`src/rtl/his_peak_reader_pkg.sv`:
```
// Shared types and constants for the histogram peak reader.
package his_peak_reader_pkg;

    localparam int unsigned DEF_RAM_ADDR = 10;
    localparam int unsigned DEF_PEAK_MAX = 16;
    localparam int unsigned DEF_BIN_NUM  = 64;

    // RAM port polarities: port b read enable is active low, port a write enable active high
    localparam logic RD_EN = 1'b0;
    localparam logic WR_EN = 1'b1;

    typedef enum logic [1:0] {
        S_IDLE,
        S_READ,
        S_DRAIN,
        S_DONE
    } state_t;

endpackage

```
`src/rtl/his_peak_reader_if.sv`:
```
// Dual-port histogram RAM bus: port b read path and port a clear path.
interface his_peak_reader_if #(
    parameter int unsigned RAM_ADDR = 10,
    parameter int unsigned PEAK_MAX = 16
);
    logic [RAM_ADDR-1:0] raddr;
    logic                rEnable;
    logic                readFlag;
    logic [PEAK_MAX-1:0] counts;
    logic [RAM_ADDR-1:0] waddr;
    logic                wEnable;
    logic                writeFlag;
    logic [PEAK_MAX-1:0] newCounts;

    modport master (
        output raddr, rEnable, readFlag,
        output waddr, wEnable, writeFlag, newCounts,
        input  counts
    );

    modport slave (
        input  raddr, rEnable, readFlag,
        input  waddr, wEnable, writeFlag, newCounts,
        output counts
    );
endinterface

```
`src/rtl/his_peak_reader_max_tracker.sv`:
```
// Running max / argmax tracker with synchronous clear; strict greater-than,
// so on equal values the earliest (lowest index) entry is kept.
// max_val/max_idx include the compare of the current cycle, which lets a
// caller capture the final result on the same edge as the last compare.
module his_max_tracker #(
    parameter int unsigned VAL_W = 16,
    parameter int unsigned IDX_W = 6
) (
    input  logic             clk,
    input  logic             rst_n,
    input  logic             clr,
    input  logic             en,
    input  logic [VAL_W-1:0] value,
    input  logic [IDX_W-1:0] idx,
    output logic [VAL_W-1:0] max_val,
    output logic [IDX_W-1:0] max_idx
);

    logic [VAL_W-1:0] run_max;
    logic [IDX_W-1:0] run_idx;

    // next running values: clear, or take a strictly larger sample
    always_comb begin
        max_val = run_max;
        max_idx = run_idx;
        if (clr) begin
            max_val = '0;
            max_idx = '0;
        end else if (en && (value > run_max)) begin
            max_val = value;
            max_idx = idx;
        end
    end

    // hold the running max/argmax
    always_ff @(posedge clk or negedge rst_n) begin
        if (!rst_n) begin
            run_max <= '0;
            run_idx <= '0;
        end else begin
            run_max <= max_val;
            run_idx <= max_idx;
        end
    end

endmodule

```
`src/rtl/his_peak_reader.sv`:
```
// Histogram peak reader: scans BIN_NUM bins of one pixel through RAM port b
// and reports the peak bin index and count.
// Optional feature macro: CLEAR_AFTER_READ_EN (zero each bin via port a
// one cycle after it is read).
module his_peak_reader
    import his_peak_reader_pkg::*;
#(
    parameter int unsigned RAM_ADDR = DEF_RAM_ADDR,
    parameter int unsigned PEAK_MAX = DEF_PEAK_MAX,
    parameter int unsigned BIN_NUM  = DEF_BIN_NUM,
    parameter int unsigned BIN_W    = $clog2(BIN_NUM)
) (
    input  logic                clk,
    input  logic                res,
    input  logic                start,
    input  logic [RAM_ADDR-1:0] baseAddr,
    his_peak_reader_if.master   ram,
    output logic                busy,
    output logic                done,
    output logic [BIN_W-1:0]    peakBin,
    output logic [PEAK_MAX-1:0] peakCount,
    output logic                peakValid
);

    localparam logic [BIN_W-1:0] LAST_BIN = BIN_W'(BIN_NUM - 1);

    state_t              state;
    logic [RAM_ADDR-1:0] raddr_q;
    logic                rd_en_q;
    logic                rd_flag_q;
    logic [BIN_W-1:0]    rd_bin;

    // read issued last cycle; its data is on counts this cycle
    logic                cmp_en;
    logic [BIN_W-1:0]    cmp_bin;

    logic                clr_run;
    logic [PEAK_MAX-1:0] max_val;
    logic [BIN_W-1:0]    max_idx;

    assign clr_run = (state == S_IDLE) && start;

    his_max_tracker #(
        .VAL_W(PEAK_MAX),
        .IDX_W(BIN_W)
    ) u_max (
        .clk    (clk),
        .rst_n  (res),
        .clr    (clr_run),
        .en     (cmp_en),
        .value  (ram.counts),
        .idx    (cmp_bin),
        .max_val(max_val),
        .max_idx(max_idx)
    );

    // scan FSM with registered RAM read controls and results
    always_ff @(posedge clk or negedge res) begin
        if (!res) begin
            state     <= S_IDLE;
            raddr_q   <= '0;
            rd_en_q   <= ~RD_EN;
            rd_flag_q <= 1'b0;
            rd_bin    <= '0;
            busy      <= 1'b0;
            done      <= 1'b0;
            peakBin   <= '0;
            peakCount <= '0;
            peakValid <= 1'b0;
        end else begin
            case (state)
                S_IDLE: begin
                    if (start) begin
                        state     <= S_READ;
                        busy      <= 1'b1;
                        raddr_q   <= baseAddr;
                        rd_bin    <= '0;
                        rd_en_q   <= RD_EN;
                        rd_flag_q <= 1'b1;
                    end
                end
                S_READ: begin
                    if (rd_bin == LAST_BIN) begin
                        state     <= S_DRAIN;
                        rd_en_q   <= ~RD_EN;
                        rd_flag_q <= 1'b0;
                    end else begin
                        rd_bin  <= rd_bin + BIN_W'(1);
                        raddr_q <= raddr_q + RAM_ADDR'(1);
                    end
                end
                S_DRAIN: begin
                    // last word is compared this cycle; capture the tracker's
                    // post-compare value so results are valid with done
                    state     <= S_DONE;
                    done      <= 1'b1;
                    peakBin   <= max_idx;
                    peakCount <= max_val;
                    peakValid <= (max_val != '0);
                end
                S_DONE: begin
                    state <= S_IDLE;
                    done  <= 1'b0;
                    busy  <= 1'b0;
                end
                default: state <= S_IDLE;
            endcase
        end
    end

    // delay the issued read's bin index to line up with counts
    always_ff @(posedge clk or negedge res) begin
        if (!res) begin
            cmp_en  <= 1'b0;
            cmp_bin <= '0;
        end else begin
            cmp_en  <= rd_flag_q;
            cmp_bin <= rd_bin;
        end
    end

    assign ram.raddr    = raddr_q;
    assign ram.rEnable  = rd_en_q;
    assign ram.readFlag = rd_flag_q;

`ifdef CLEAR_AFTER_READ_EN
    logic [RAM_ADDR-1:0] cmp_addr;

    // delay the issued read address to clear the bin just read
    always_ff @(posedge clk or negedge res) begin
        if (!res) begin
            cmp_addr <= '0;
        end else begin
            cmp_addr <= raddr_q;
        end
    end

    assign ram.waddr     = cmp_en ? cmp_addr : '0;
    assign ram.wEnable   = cmp_en ? WR_EN : ~WR_EN;
    assign ram.writeFlag = cmp_en;
    assign ram.newCounts = '0;
`else
    assign ram.waddr     = '0;
    assign ram.wEnable   = ~WR_EN;
    assign ram.writeFlag = 1'b0;
    assign ram.newCounts = '0;
`endif

endmodule

```
`src/flat_wrapper.sv`:
```
// flat-port wrapper written by rule: the top's interface ports become plain ports
module his_peak_reader_flat import his_peak_reader_pkg::*;
#(
    parameter int unsigned RAM_ADDR = DEF_RAM_ADDR,
    parameter int unsigned PEAK_MAX = DEF_PEAK_MAX,
    parameter int unsigned BIN_NUM  = DEF_BIN_NUM,
    parameter int unsigned BIN_W    = $clog2(BIN_NUM)
)
  (clk, res, start, baseAddr, busy, done, peakBin, peakCount, peakValid, ram_raddr, ram_rEnable, ram_readFlag, ram_waddr, ram_wEnable, ram_writeFlag, ram_newCounts, ram_counts);
  his_peak_reader_if #(.RAM_ADDR(RAM_ADDR), .PEAK_MAX(PEAK_MAX)) ram_i ();
  input  logic clk;
  input  logic res;
  input  logic start;
  input  logic [RAM_ADDR-1:0] baseAddr;
  output logic busy;
  output logic done;
  output logic [BIN_W-1:0] peakBin;
  output logic [PEAK_MAX-1:0] peakCount;
  output logic peakValid;
  output wire logic [$bits(ram_i.raddr)-1:0] ram_raddr;
  output wire logic [$bits(ram_i.rEnable)-1:0] ram_rEnable;
  output wire logic [$bits(ram_i.readFlag)-1:0] ram_readFlag;
  output wire logic [$bits(ram_i.waddr)-1:0] ram_waddr;
  output wire logic [$bits(ram_i.wEnable)-1:0] ram_wEnable;
  output wire logic [$bits(ram_i.writeFlag)-1:0] ram_writeFlag;
  output wire logic [$bits(ram_i.newCounts)-1:0] ram_newCounts;
  input wire logic [$bits(ram_i.counts)-1:0] ram_counts;
  assign ram_raddr = ram_i.raddr;
  assign ram_rEnable = ram_i.rEnable;
  assign ram_readFlag = ram_i.readFlag;
  assign ram_waddr = ram_i.waddr;
  assign ram_wEnable = ram_i.wEnable;
  assign ram_writeFlag = ram_i.writeFlag;
  assign ram_newCounts = ram_i.newCounts;
  assign ram_i.counts = ram_counts;
  his_peak_reader #(.RAM_ADDR(RAM_ADDR), .PEAK_MAX(PEAK_MAX), .BIN_NUM(BIN_NUM), .BIN_W(BIN_W)) u_core (.clk(clk), .res(res), .start(start), .baseAddr(baseAddr), .ram(ram_i), .busy(busy), .done(done), .peakBin(peakBin), .peakCount(peakCount), .peakValid(peakValid));
endmodule
```
`config.mk`:
```
export PLATFORM = ihp-sg13g2
export DESIGN_NAME = his_peak_reader_flat
export DESIGN_NICKNAME = d
export VERILOG_FILES = /design/src/rtl/his_peak_reader_pkg.sv /design/src/rtl/his_peak_reader_if.sv /design/src/rtl/his_peak_reader_max_tracker.sv /design/src/rtl/his_peak_reader.sv /design/src/flat_wrapper.sv
export SDC_FILE = /design/constraint.sdc
export NUM_CORES = 1
export LEC_CHECK = 0
export ABC_AREA = 1
export BUFFER_PORTS_ARGS = -buffer_cell sg13g2_buf_4
export CORE_AREA = 20 20 113 162
export DETAILED_ROUTE_END_ITERATION = 10
export DIE_AREA = 0 0 133 182
export PLACE_DENSITY = 0.81
export SYNTH_ARGS = -nofsm -noshare
export SYNTH_HDL_FRONTEND = slang
export SYNTH_SLANG_ARGS = --single-unit
```
`constraint.sdc`:
```
create_clock -name clk -period 2.01 [get_ports clk]
set_clock_uncertainty 0.15 [all_clocks]
set_input_delay 0.402 -clock clk [delete_from_list [all_inputs] [get_ports clk]]
set_output_delay 0.402 -clock clk [all_outputs]
set_load 0.005 [all_outputs]
```
* Yosys cells after proc, flatten, opt, wreduce, memory -nomap -nowiden *
Cells that the tools add are included.

word-level totals
  word-level logic and storage cells = 56
  bits in registers = 74
  input port bits = 29

operators by class
  eq/ne operators = 7
  reductions and logical operators = 11
  order comparisons = 1
  muxes and demuxes = 21
  add/subtract/negate cells = 2

operator list
  kind                   number
  $mux 16                2
  $mux 6                 4
  $mux 10                2
  $pmux 10 s2            1
  $gt 16x16->1           1
  $reduce_bool 16->1     1
  $pmux 6 s2             1
  $add 10x1->10 const B  1
  $pmux 1 s2             4
  $pmux 2 s4             1
  $add 6x1->6 const B    1
  $eq 6x6->1 const B     1
  $reduce_and 3->1       2
  $reduce_bool 2->1      3
  $eq 2x2->1 const B     2
  $mux 1                 4
  $mux 2                 2
  $ne 2x2->1 const B     2
  $reduce_and 2->1       2
  $eq 2x1->1 const B     1
  $logic_and 1x1->1      2
  $logic_not 2->1        1
  $ne 2x1->1 const B     1

* Depth between registers and ports, before layout *
Gate-level depths: netlist (run 1).

  depth in word-level cells = 5
  depth in mapped cells = 18

* Cells and area by module *
A second synthesis (run 1) with hierarchy kept.

second synthesis, totals
  cell total of the unflattened synthesis = 477
  area, all modules = 6967.1 um^2

by module, submodules not included
  module           instances  cells each  sequential area each (um^2)  area each (um^2)
  his_peak_reader  1          251         2547.4                       4267.4
  his_max_tracker  1          226         1077.8                       2699.8

* Worst setup path after synthesis (run 1) *
OpenSTA, ideal clock, no wires.

  path type = input port to flip-flop
  start = in ram_counts[14]
  end = reg u_core.peakValid
  arrival time = 1.444 ns
  library setup time = 0.118 ns
  setup slack = 0.298 ns
  data required time = 1.742 ns
  stages = 14
  path buffers = 1
  cell sequence = xor2_1 -> nor3_2 -> nand2_2 -> nor3_2 -> nor2b_1 -> nand2_2 -> nand2_2 -> buf_8 -> nor2_2 -> nand2b_2 -> nand2_2 -> nor3_2 -> nor2b_2 -> nor2b_2

on the way
  longest elaborated chain between the ends = 5

RTL lines
  element               line                               source
  from (decl)           flat_wrapper.sv:27                 input wire logic [$bits(ram_i.counts)-1:0] ram_counts;
  $gt 16x16->1          his_peak_reader_max_tracker.sv:29  end else if (en && (value > run_max)) begin
  $logic_and 1x1->1     his_peak_reader_max_tracker.sv:29
  $mux 16 *             his_peak_reader_max_tracker.sv:29
  $mux 16 *             his_peak_reader_max_tracker.sv:26  if (clr) begin
  $reduce_bool 16->1 *  his_peak_reader.sv:99              peakValid <= (max_val != '0);
  to (signal assigned)  his_peak_reader.sv:99
  to (decl)             his_peak_reader.sv:22              output logic peakValid

Mark *: on every way between the ends. The rest lies on a longest branch, timed or not.
A chain may end at the register's enable or synchronous reset.

* Final worst setup path (run 1) *
  start = reg u_core.u_max.run_max[14]
  end = reg u_core.peakBin[2]

on the way
  longest elaborated chain between the ends = 4

RTL lines
  element                 line                               source
  from (decl)             his_peak_reader_max_tracker.sv:19  logic [VAL_W-1:0] run_max;
  from (signal assigned)  his_peak_reader_max_tracker.sv:41  run_max <= max_val;
  $gt 16x16->1            his_peak_reader_max_tracker.sv:29
  $logic_and 1x1->1       his_peak_reader_max_tracker.sv:29
  $mux 6                  his_peak_reader_max_tracker.sv:29
  $mux 6                  his_peak_reader_max_tracker.sv:26
  via u_core.max_idx[2]   his_peak_reader.sv:39              logic [BIN_W-1:0] max_idx;
  to (signal assigned)    his_peak_reader.sv:97              peakBin <= max_idx;
  to (decl)               his_peak_reader.sv:20              output logic [BIN_W-1:0] peakBin,

The timed path passes the listed nets, and every way through them passes these cells.

==> results of run 1 <==
-- through the flow --
| step | hold slack [ns] | std cells | total power [mW] | setup TNS (ns) | setup slack (ns) |
|---|---|---|---|---|---|
| detailed placement | 0.04619 | 557 | 4.794 | -0.01946 | -0.01946 |
| global placement | 0.04638 | 557 | 4.709 | 0 | 0.006493 |
| global route | 0.05792 | 580 | 6.102 | 0 | 0.1133 |
| CTS | 0.05711 | 580 | 5.802 | 0 | 0.2508 |
| floorplan | 0.04302 | 485 | 4.111 | 0 | 0.2978 |
| finish | 0.05605 | 580 | 5.786 | 0 | 0.2309 |
-- flip-flops by register name, summed over array words and instances, names as in the netlist, 2 cells and up --
name                  cells
u_core.rd_bin             6
u_core.peakCount         16
u_core.state              2
u_core.ram.raddr         10
u_core.u_max.run_idx      6
u_core.peakBin            6
u_core.u_max.run_max     16
u_core.cmp_bin            6
-- synthesized netlist by cell type, types with 5 or more instances --
cell / instances / area [sq um]
nand2_1: 43 / 312.1
inv_1: 58 / 315.7
nand3_1: 34 / 308.4
nand2b_1: 6 / 54.43
nand2_2: 11 / 119.8
o21ai_1: 26 / 235.9
nor3_1: 6 / 54.43
nor2_1: 48 / 348.4
mux2_1: 7 / 127.0
a22oi_1: 6 / 65.09
dfrbpq_1: 74 / 3625
a21oi_1: 43 / 390.1
buf_1: 35 / 254.0
inv_2: 12 / 87.09
nor2b_1: 5 / 45.36
nor2_2: 9 / 97.98
-- final cells by class --
type                    instances  area (sq um)  share of cell area [%]
flip-flops and latches         74          3625                   42.52
multi-input cells             267          2477                   29.05
clock buffers                  17         391.9                   4.597
repair buffers                114          1350                   15.83
clock inverters                 6         32.66                  0.3831
inverters                      74         446.3                   5.235
tie cells                      28         203.2                   2.383
-- final timing paths --
check | from | endpoint | slack [ns] | depth (start not counted)
worst min-delay path | u_core.rd_bin[3]$_DFFE_PN0P_ | u_core.cmp_bin[3]$_DFF_PN0_ | 0.06 | 0
worst max register to register | u_core.u_max.run_max[14]$_DFF_PN0_ | u_core.peakBin[2]$_DFFE_PN0P_ | 0.23 | 11
worst max-delay path | u_core.u_max.run_max[14]$_DFF_PN0_ | u_core.peakBin[2]$_DFFE_PN0P_ | 0.23 | 11
max in group asynchronous | res | u_core.u_max.run_max[9]$_DFF_PN0_ | 1.06 | 3
worst min register to register | u_core.rd_bin[3]$_DFFE_PN0P_ | u_core.cmp_bin[3]$_DFF_PN0_ | 0.06 | 0
min in group asynchronous | res | u_core.peakBin[4]$_DFFE_PN0P_ | 0.11 | 1
-- logic make-up after synthesis --
logic type,Yosys count,synth area share (%)
muxes,7,1.831
buffers and inverters,116,11.93
and+or+nand+nor,177,22.29
AOI/OAI and AO/OA,78,10.54
other,1,0.1046
DFF,74,52.26
xor gates and xnor gates,5,1.046
-- metal layers --
metal / global-route usage (%) / share of wire [%] / vias to the layer above
Metal5: 0 / 0 / -
Metal4: 0.1157 / 2.7 / 0
Metal3: 10.58 / 38 / 66
Metal2: 22.53 / 59 / 1435
Metal1: - / - / 1695
-- report_power, final --
| group | switching (mW) | internal, mW |
|---|---|---|
| clock | 0.383 | 0.607 |
| combinational | 1.07 | 0.840 |
| sequential | 0.199 | 2.69 |
| total | 1.65 | 4.13 |
==> reports/summary.log, run 1 <==
qor: run_status.run_status complete, but fails checks
qor: run_status.failed_checks fanout limit
qor: critical_path.timing.critical_path.buf_inv 2
qor: layout.n_antenna_cell 0
qor: place.finalWeightedCongestion 0.5464
qor: synthesis.synth_ff_type dfrbpq_1
qor: place.hpwlAfterDp 11080 um
qor: power_and_ir_drop.pwr_density_cell 678.6 nW/um^2
qor: layout.final_design_area_no_fill 8526 sq um
qor: sta.final_period_minus_worst_setup_slack 1.779 ns
qor: synthesis.ys.warnings.count 1
qor: run.max_cap_viol_count 0
qor: sta.maxClockFrequency 0.5621 GHz
qor: clock_tree.worst_setup_hold_path_clk_slew 0.03 ns
qor: critical_path.setup.worst_path.start_class register
qor: global_routing.grt_antenna_before_repair 0
qor: layout.final_common_cell dfrbpq_1
qor: routing.metal3RoutedLength 5211 um
qor: synthesis.synthesis.area 6936 sq um
qor: clock_tree.clk_latency 0.33 ns
qor: sta.rsz0062_at_grt false
qor: clock_tree.h-tree-depth 4
qor: routing.metal4_length 361 um
qor: die.num_io_pins 94
qor: critical_path.path_class reg2reg
qor: routing.total_length_of_routed_wires 13550 um
qor: global_routing.track_usage 7.936%
qor: die.floorplan.initialDensity 55.02%
qor: place.placedInstanceArea 8101 sq um
qor: power_and_ir_drop.leakage 314.2 nW
qor: clock_tree.ctsRootBufferMaster buf_4
qor: synthesis.synthCells 458
qor: die.die_y_extent 182 um
qor: critical_path.path_delay_family simple AND/OR/NAND/NOR gates
qor: global_routing.grt_overflow_total 0
qor: sta.worst_slew_pin_slew 0.2617 ns
qor: die.taps 0
qor: synthesis.ys_seq_elements 74
qor: critical_path.critical_path.slowest_cell dfrbpq_1
qor: routing.drtPass1Iterations 4
qor: routing.drt-initial-drc-count 226
qor: routing.routed_via_density 5.510
qor: die.die_x 133 um
qor: layout.post_route_cells_drive_above_1_share 23.45%
qor: critical_path.crit_path_max_incr_delay 0.21 ns
qor: critical_path.critical_path.endpoint_type register
qor: routing.detail_route.wirelength.metal2 7975 um
qor: layout.layout_common_cells dfrbpq_1 (74), buf_4 (68), inv_1 (64)
qor: sta.hold_viol_final 0
qor: sta.period_share 88.51%
qor: layout.design.final.nets 605
qor: clock_tree.cts_hold_buf 0
qor: clock_tree.number_of_clock_sinks_seen_by_cts 74
qor: die.design.die.area 24210 sq um
qor: critical_path.critPathMaxFanout 8
qor: place.io_buffer_count 65
qor: critical_path.cp_data_arrival_time 1.84 ns
qor: layout.post-route-util 67.63%
qor: power_and_ir_drop.peak_vdd_ir 7.170 mV
qor: clock_tree.cts_tree done
qor: global_routing.pin_count_of_the_biggest_net_entering_global_routing 17
qor: critical_path.critical_path.cell_chain xor2_1 > nor3_2 > a21oi_1 > nor2b_1 > nand2_2 > nand2_2 > buf_1 > buf_2 > o21ai_1 > a21oi_1 > mux2_1
qor: synthesis.synth.yosys.seq_area_share 52.26%
qor: layout.nFillCells 617
qor: hold_path.hold_removal_path_class reg2reg
qor: clock_tree.cts_buffers 17
qor: sta.slew-limit-headroom 89.56%
qor: synthesis.syn_area_cell 15.15 sq um
qor: global_routing.grt_pass1_wl 21310 um
qor: global_routing.first_global_vias 3200
qor: routing.drt_drc_violations_left 0
qor: clock_tree.ctsResizeCount 0
qor: sta.drv_fanout 1
qor: sta.report.final.slew_viol_count 0
qor: clock_tree.post_cts.repair.setup_buffers 0
qor: layout.signed_area_change_from_the_synthesized_netlist_to_the_final_layout 22.91%
qor: routing.post_drt_wl_per_cell 23.36 um
qor: routing.antenna_violating_nets_post_route 0
qor: die.floorplan.core_area 12610 sq um
qor: sta.final-setup-viol-count 0
qor: die.fp-row-count 36
qor: synthesis.synth.distinct_cells 31
qor: clock_tree.cts_max_path_buffers 2
qor: critical_path.worst-endpoint-required 2.07 ns
qor: routing.via_count 3196
Power figures use the tool's default switching activity.
==> inputs of run 2 (changes only) <==
--- a/config.mk
+++ b/config.mk
@@ -6,11 +6,11 @@
 export NUM_CORES = 1
 export LEC_CHECK = 0
 export ABC_AREA = 1
-export BUFFER_PORTS_ARGS = -buffer_cell sg13g2_buf_4
-export CORE_AREA = 20 20 113 162
+export CORE_AREA = 20 20 109 156
 export DETAILED_ROUTE_END_ITERATION = 10
-export DIE_AREA = 0 0 133 182
-export PLACE_DENSITY = 0.81
+export DIE_AREA = 0 0 129 176
+export DONT_BUFFER_PORTS = 1
+export PLACE_DENSITY = 0.78
 export SYNTH_ARGS = -nofsm -noshare
 export SYNTH_HDL_FRONTEND = slang
 export SYNTH_SLANG_ARGS = --single-unit
==> run 2 against run 1 <==
  * Final cell count is 14% lower
  * Highest routed layer is now Metal5
  * Sequential share of layout area is 6.3 points higher
  * Power is 5.2% lower
  * The flow still finishes with violations (fanout limit)
  * Global-route usage is 0.11 points lower
==> reports/summary.log, run 2 (synthesis results as in run 1) <==
qor: routing.total_length_of_routed_wires 12650 um
qor: routing.drt-initial-drc-count 215
qor: routing.routed_via_density 5.849
qor: global_routing.grt_overflow_total 0
qor: global_routing.grt_pass1_wl 19070 um
qor: die.floorplan.core_area 11750 sq um
qor: clock_tree.h-tree-depth 4
qor: place.hpwlAfterDp 9801 um
qor: critical_path.reg2reg_setup_slack 0.13 ns
qor: power_and_ir_drop.intPower 3.906 mW
qor: routing.drtPass1Iterations 4
qor: power_and_ir_drop.seq_power_share 53.0%
qor: global_routing.first_global_vias 2741
qor: die.taps 0
qor: layout.layout_common_cells dfrbpq_1 (74), inv_1 (64), nor2_1 (48)
qor: die.design.die.area 22700 sq um
qor: sta.setup-tns-final 0 ns
qor: critical_path.critical_path.endpoint_type register
qor: critical_path.critical_path.cell_chain inv_2 > nor2_1 > nor2_1 > nand2_1 > a21oi_1 > nand2b_1 > nor3_2 > nor2b_2 > buf_1 > buf_1 > nand3_1 > nand3_1 > inv_1 > nor2_1 > nand3_1 > nor2b_2 > nor2b_2
qor: run_status.run_status complete, but fails checks
qor: sta.final_period_minus_worst_setup_slack 1.882 ns
qor: critical_path.r2r-end u_core.peakValid$_DFFE_PN0P_
qor: power_and_ir_drop.leakage 309.9 nW
qor: layout.design.final.nets 523
qor: critical_path.cp_data_arrival_time 1.95 ns
qor: critical_path.critPathMaxFanout 8
qor: clock_tree.post_cts.repair.setup_buffers 0
qor: global_routing.pin_count_of_the_biggest_net_entering_global_routing 75
qor: critical_path.worstReg2RegStart u_core.u_max.run_max[3]$_DFF_PN0_
qor: layout.n_antenna_cell 0
qor: layout.signed_area_change_from_the_synthesized_netlist_to_the_final_layout 7.036%
qor: power_and_ir_drop.peak_vdd_ir 7.155 mV
qor: sta.slew-limit-headroom 90.07%
qor: power_and_ir_drop.power_switching 1.576 mW
qor: clock_tree.ctsResizeCount 0
qor: die.die_x 129 um
qor: power_and_ir_drop.power_frac_comb 28.7%
qor: sta.maxClockFrequency 0.5314 GHz
qor: critical_path.path_class reg2reg
qor: hold_path.hold_removal_path_class in2async
qor: sta.rsz0062_at_grt false
qor: run.max_cap_viol_count 0
qor: routing.via_count 2913
qor: critical_path.worst_r2r_path_depth 17
qor: power_and_ir_drop.pwr_density_cell 738.5 nW/um^2
qor: sta.worst_slew_pin_slew 0.2491 ns
qor: layout.final_common_cell dfrbpq_1
qor: sta.period_share 93.63%
qor: routing.post_drt_wl_per_cell 25.39 um
qor: die.fp-row-count 35
qor: power_and_ir_drop.design_power_total 5.483 mW
qor: clock_tree.ctsRootBufferMaster buf_4
qor: place.dp_worst_setup_slack -0.03059 ns
qor: layout.post-route-util 63.20%
qor: die.die_y_extent 176 um
qor: sta.postLayoutSetupSlackWorst 0.1281 ns
qor: power_and_ir_drop.power.share.switching 28.75%
qor: global_routing.grt_antenna_before_repair 0
qor: clock_tree.cts_hold_buf 0
qor: routing.drt_drc_violations_left 0
qor: clock_tree.cts_buffers 17
qor: clock_tree.worst_setup_hold_path_clk_slew 0.04 ns
qor: critical_path.crit_path_max_incr_delay 0.20 ns
qor: critical_path.worst-endpoint-required 2.08 ns
qor: routing.antenna_violating_nets_post_route 0
qor: sta.report.final.slew_viol_count 0
qor: power_and_ir_drop.clock_power_share 18.3%
qor: clock_tree.cts_max_path_buffers 2
qor: clock_tree.clk_latency 0.33 ns
qor: run_status.failed_checks fanout limit
qor: global_routing.track_usage 7.824%
qor: clock_tree.cts_tree done
qor: die.num_io_pins 94
qor: sta.drv_fanout 1
qor: place.finalWeightedCongestion 0.5254
qor: layout.post_route_cells_drive_above_1_share 13.25%
qor: clock_tree.number_of_clock_sinks_seen_by_cts 74
qor: sta.final-setup-viol-count 0
qor: sta.finalHoldWorstSlack 0.02289 ns
qor: die.floorplan.initialDensity 59.04%
qor: critical_path.setup.worst_path.start_class register
qor: place.io_buffer_count 0
qor: critical_path.critical_path.slowest_cell buf_1
qor: sta.hold_viol_final 0
-- run 2: metal layers --
layer / share of wire, % / track usage, % / up-vias / routed length [um]
Metal1: - / - / 1534 / -
Metal2: 61 / 22.76 / 1312 / 7658
Metal3: 37 / 9.847 / 64 / 4622
Metal4: 2.7 / 0 / 3 / 345
Metal5: 0.16 / 0 / - / 20
-- run 2: worst max-delay path by stage --
| stage | depth (start not counted) | endpoint | from | slack (ns) |
|---|---|---|---|---|
| finish | 17 | u_core.peakValid$_DFFE_PN0P_ | u_core.u_max.run_max[3]$_DFF_PN0_ | 0.13 |
| global route | 15 | u_core.peakValid$_DFFE_PN0P_ | u_core.u_max.run_max[7]$_DFF_PN0_ | 0.001 |
| CTS | 15 | u_core.peakValid$_DFFE_PN0P_ | u_core.u_max.run_max[7]$_DFF_PN0_ | 0.14 |
| detailed placement | 17 | u_core.peakValid$_DFFE_PN0P_ | ram_counts[2] | -0.03 |
| global placement | 17 | u_core.peakValid$_DFFE_PN0P_ | ram_counts[2] | 0.05 |
| floorplan | 14 | u_core.peakValid$_DFFE_PN0P_ | ram_counts[14] | 0.30 |
-- run 2: area by class of cell --
type / count / area, sq um
fill: 605 / 4324
sequential: 74 / 3625
multi-input combinational: 267 / 2477
inverter: 74 / 446.3
clock buffer: 17 / 391.9
timing repair buffer: 32 / 248.6
tie: 28 / 203.2
clock inverter: 6 / 32.66
-- run 2: critical path, delay by kind of cell (launching register included) --
family / cells / cell delay, ns
flip-flops: 1 / 0.19
AND/OR/NAND/NOR: 12 / 0.91
buffers and inverters: 4 / 0.46
AO/OA/AOI/OAI: 1 / 0.05
-- run 2: power groups by stage --
stage                     Combinational [mW]  Sequential (mW)  Clock (mW)
after global placement                  1.50             2.92           0
after detailed placement                1.56             2.93           0
final                                   1.57             2.90        1.00
after floorplan                         1.26             2.85           0
after CTS                               1.57             2.92        1.02
after global routing                    1.79             2.95        1.08
-- run 2: stage by stage --
step | area (sq um) | instances
5_1_grt | 7425 | 498
3_5_place_dp | 7000 | 475
6_report | 7425 | 498
4_1_cts | 7425 | 498
3_3_place_gp | 7000 | 475
2_1_floorplan | 7132 | 485
==> inputs of run 3 (changes only) <==
--- a/config.mk
+++ b/config.mk
@@ -5,12 +5,11 @@
 export SDC_FILE = /design/constraint.sdc
 export NUM_CORES = 1
 export LEC_CHECK = 0
-export ABC_AREA = 1
-export CORE_AREA = 20 20 109 156
+export CORE_AREA = 20 20 115 164
 export DETAILED_ROUTE_END_ITERATION = 10
-export DIE_AREA = 0 0 129 176
+export DIE_AREA = 0 0 135 184
 export DONT_BUFFER_PORTS = 1
-export PLACE_DENSITY = 0.78
+export PLACE_DENSITY = 0.77
 export SYNTH_ARGS = -nofsm -noshare
 export SYNTH_HDL_FRONTEND = slang
 export SYNTH_SLANG_ARGS = --single-unit
==> run 3 against run 2 <==
  * The run still ends with fanout limit unresolved
  * Core utilization up 2.0 points
  * Non-clock buffer count up 19
  * Power up 17%
  * Via count up 24%
  * Die area up 9.4%
  * Count of clock-buffer cells in the layout unchanged
  * Sequential power up 5%
  * Area after synthesis up 13%
  * Global-route usage up 1.2 points
  * Clock power up 69%
  * First-iteration DRC count up 8.8%
  * Critical path type unchanged
  * Largest cell class unchanged
  * Highest routed layer unchanged
==> reports/summary.log, run 3 <==
qor: place.finalWeightedCongestion 0.5280
qor: sta.final_period_minus_worst_setup_slack 1.812 ns
qor: critical_path.worstReg2RegStart u_core.u_max.run_max[15]$_DFF_PN0_
qor: critical_path.critPathMaxFanout 5
qor: die.die_x 135 um
qor: die.fp-row-count 37
qor: synthesis.post-synth-top-count-cell dfrbpq_1
qor: routing.total_length_of_routed_wires 15810 um
qor: layout.layout_common_cells dfrbpq_1 (74), o21ai_1 (52), nor2b_1 (45)
qor: critical_path.setup.worst_path.start_class register
qor: die.floorplan.core_area 13230 sq um
qor: place.hpwlAfterDp 12010 um
qor: clock_tree.h-tree-depth 4
qor: die.design.die.area 24840 sq um
qor: routing.antenna_violating_nets_post_route 0
qor: place.placedInstanceArea 7844 sq um
qor: global_routing.grt_overflow_total 0
qor: hold_path.hold_removal_path_class in2async
qor: sta.finalHoldWorstSlack 0.07115 ns
qor: die.floorplan.initialDensity 59.28%
qor: synthesis.syn_area_cell 15.49 sq um
qor: synthesis.synthTopCellsByArea dfrbpq_1 (46%), o21ai_1 (6.0%), nor2b_1 (5.2%), buf_1 (5.1%), mux2_1 (5.1%)
qor: synthesis.synth.yosys.seq_area_share 46.25%
qor: routing.via_count 3598
qor: layout.signed_area_change_from_the_synthesized_netlist_to_the_final_layout 10.02%
qor: synthesis.ys_seq_elements 74
qor: critical_path.timing.critical_path.to u_core.u_max.run_max[15]$_DFF_PN0_
qor: sta.slew-limit-headroom 86.54%
qor: sta.drv_fanout 1
qor: critical_path.worst-endpoint-required 2.04 ns
qor: clock_tree.post_cts.repair.setup_buffers 0
qor: synthesis.synth_ff_type dfrbpq_1
qor: place.io_buffer_count 0
qor: global_routing.grt_antenna_before_repair 0
qor: critical_path.path_class reg2reg
qor: sta.period_share 90.13%
qor: die.die_y_extent 184 um
qor: synthesis.post-synth-top-area-fraction 46.25%
qor: sta.rsz0062_at_grt false
qor: clock_tree.number_of_clock_sinks_seen_by_cts 74
qor: critical_path.critPathLaunch u_core.u_max.run_max[15]$_DFF_PN0_
qor: power_and_ir_drop.pwr_density_cell 746.4 nW/um^2
qor: synthesis.ys.warnings.count 1
qor: layout.design.final.nets 559
qor: sta.hold_viol_final 0
qor: synthesis.synthDominantAreaCellType dfrbpq_1
qor: routing.drtPass1Iterations 4
qor: synthesis.synth.distinct_cells 33
qor: die.num_io_pins 94
qor: routing.drt_drc_violations_left 0
qor: clock_tree.cts_tree done
qor: global_routing.first_global_vias 3360
qor: critical_path.cp_data_arrival_time 1.84 ns
qor: critical_path.worst_r2r_path_depth 9
qor: critical_path.critical_path.endpoint_type register
qor: layout.final-instance-count-excl-fill 534
qor: sta.report.final.slew_viol_count 0
qor: layout.n_antenna_cell 0
qor: routing.drt-initial-drc-count 234
qor: routing.routed_via_density 6.738
qor: layout.post_route_cells_drive_above_1_share 5.618%
qor: layout.final_common_cell dfrbpq_1
qor: run_status.failed_checks fanout limit
qor: global_routing.grt_pass1_wl 24230 um
qor: sta.worst_slew_pin_slew 0.3375 ns
qor: sta.maxClockFrequency 0.5520 GHz
qor: clock_tree.cts_hold_buf 0
qor: global_routing.track_usage 9.026%
qor: synthesis.synth.cells.most_frequent dfrbpq_1 (74), buf_1 (55), o21ai_1 (52), nor2b_1 (45), inv_1 (37)
qor: clock_tree.ctsRootBufferMaster buf_8
qor: clock_tree.ctsResizeCount 0
qor: critical_path.reg2reg_setup_slack 0.20 ns
qor: synthesis.synthesis.area 7840 sq um
qor: sta.setup-tns-final 0 ns
qor: run_status.run_status complete, but fails checks
qor: clock_tree.worst_setup_hold_path_clk_slew 0.03 ns
qor: critical_path.r2r-end u_core.u_max.run_max[15]$_DFF_PN0_
qor: power_and_ir_drop.peak_vdd_ir 5.415 mV
qor: run.max_cap_viol_count 0
qor: clock_tree.clk_latency 0.30 ns
qor: routing.post_drt_wl_per_cell 29.61 um
qor: place.place_inst 511
qor: global_routing.pin_count_of_the_biggest_net_entering_global_routing 75
qor: clock_tree.cts_max_path_buffers 2
qor: sta.final-setup-viol-count 0
qor: clock_tree.cts_buffers 17
qor: layout.final_design_area_no_fill 8626 sq um
qor: synthesis.synthCells 506
qor: power_and_ir_drop.leakage 349.5 nW
qor: die.taps 0
run 3: per-stage QoR:
stage | utilization, % | power (mW) | setup slack, ns
floorplan | - | 4.365 | 0.2058
global placement | 59.31 | 4.679 | 0.1026
CTS | 65.22 | 6.468 | 0.2065
global route | 65.22 | 6.748 | 0.05119
detailed placement | 59.31 | 4.745 | 0.09922
finish | 65.22 | 6.438 | 0.1984
run 3: area by class of cell:
class | count | area, sq um
Fill cell | 629 | 4600
Sequential cell | 74 | 3625
Multi-Input combinational cell | 321 | 3384
Clock buffer | 17 | 749.3
Timing Repair Buffer | 51 | 430.0
Tie cell | 28 | 203.2
Inverter | 37 | 201.4
Clock inverter | 6 | 32.66
run 3: worst min-delay path by stage:
| stage | start | end | slack [ns] | depth (start not counted) |
|---|---|---|---|---|
| final | res | u_core.ram.raddr[2]$_DFFE_PN0P_ | 0.07 | 0 |
| after detailed placement | u_core.rd_bin[2]$_DFFE_PN0P_ | u_core.cmp_bin[2]$_DFF_PN0_ | 0.08 | 0 |
| after global routing | start | u_core.state[0]$_DFFE_PN0P_ | 0.09 | 2 |
| after floorplan | u_core.ram.readFlag$_DFFE_PN0P_ | u_core.cmp_en$_DFF_PN0_ | 0.06 | 0 |
| after CTS | baseAddr[2] | u_core.ram.raddr[2]$_DFFE_PN0P_ | 0.09 | 2 |
| after global placement | u_core.rd_bin[2]$_DFFE_PN0P_ | u_core.cmp_bin[2]$_DFF_PN0_ | 0.07 | 0 |
run 3: cell families (layout without fill, tap and decap cells):
group                  after synthesis  count (layout)  synth area share [%]
AND/OR/NAND/NOR                    161             161                 20.04
other                                1              28               0.09258
flip-flops                          74              74                 46.25
XOR/XNOR                            11              11                 2.037
buffers and inverters              110             111                 10.51
multiplexers                        22              22                 5.092
AO/OA/AOI/OAI                      127             127                 15.98
run 3: worst max-delay path, stage by stage (launching register included):
cell and delay, ns:
dfrbpq_1 0.19, buf_1 0.15, nand2b_1 0.13, nand2b_1 0.07, a221oi_1 0.17, nand3b_1 0.13, nand4_1 0.21, nand2b_2 0.11
buf_1 0.18, mux2_1 0.20
run 3: routing by layer:
layer	track usage (%)	up-vias	wire length, um
Metal5	0	-	19
Metal4	0.3760	2	1153
Metal3	11.59	161	6023
Metal2	25.83	1646	8616
Metal1	-	1789	-
run 3: power by group:
group / switching (mW) / internal, mW
combinational: 0.844 / 0.864
clock: 0.492 / 1.20
sequential: 0.345 / 2.69
total: 1.68 / 4.76
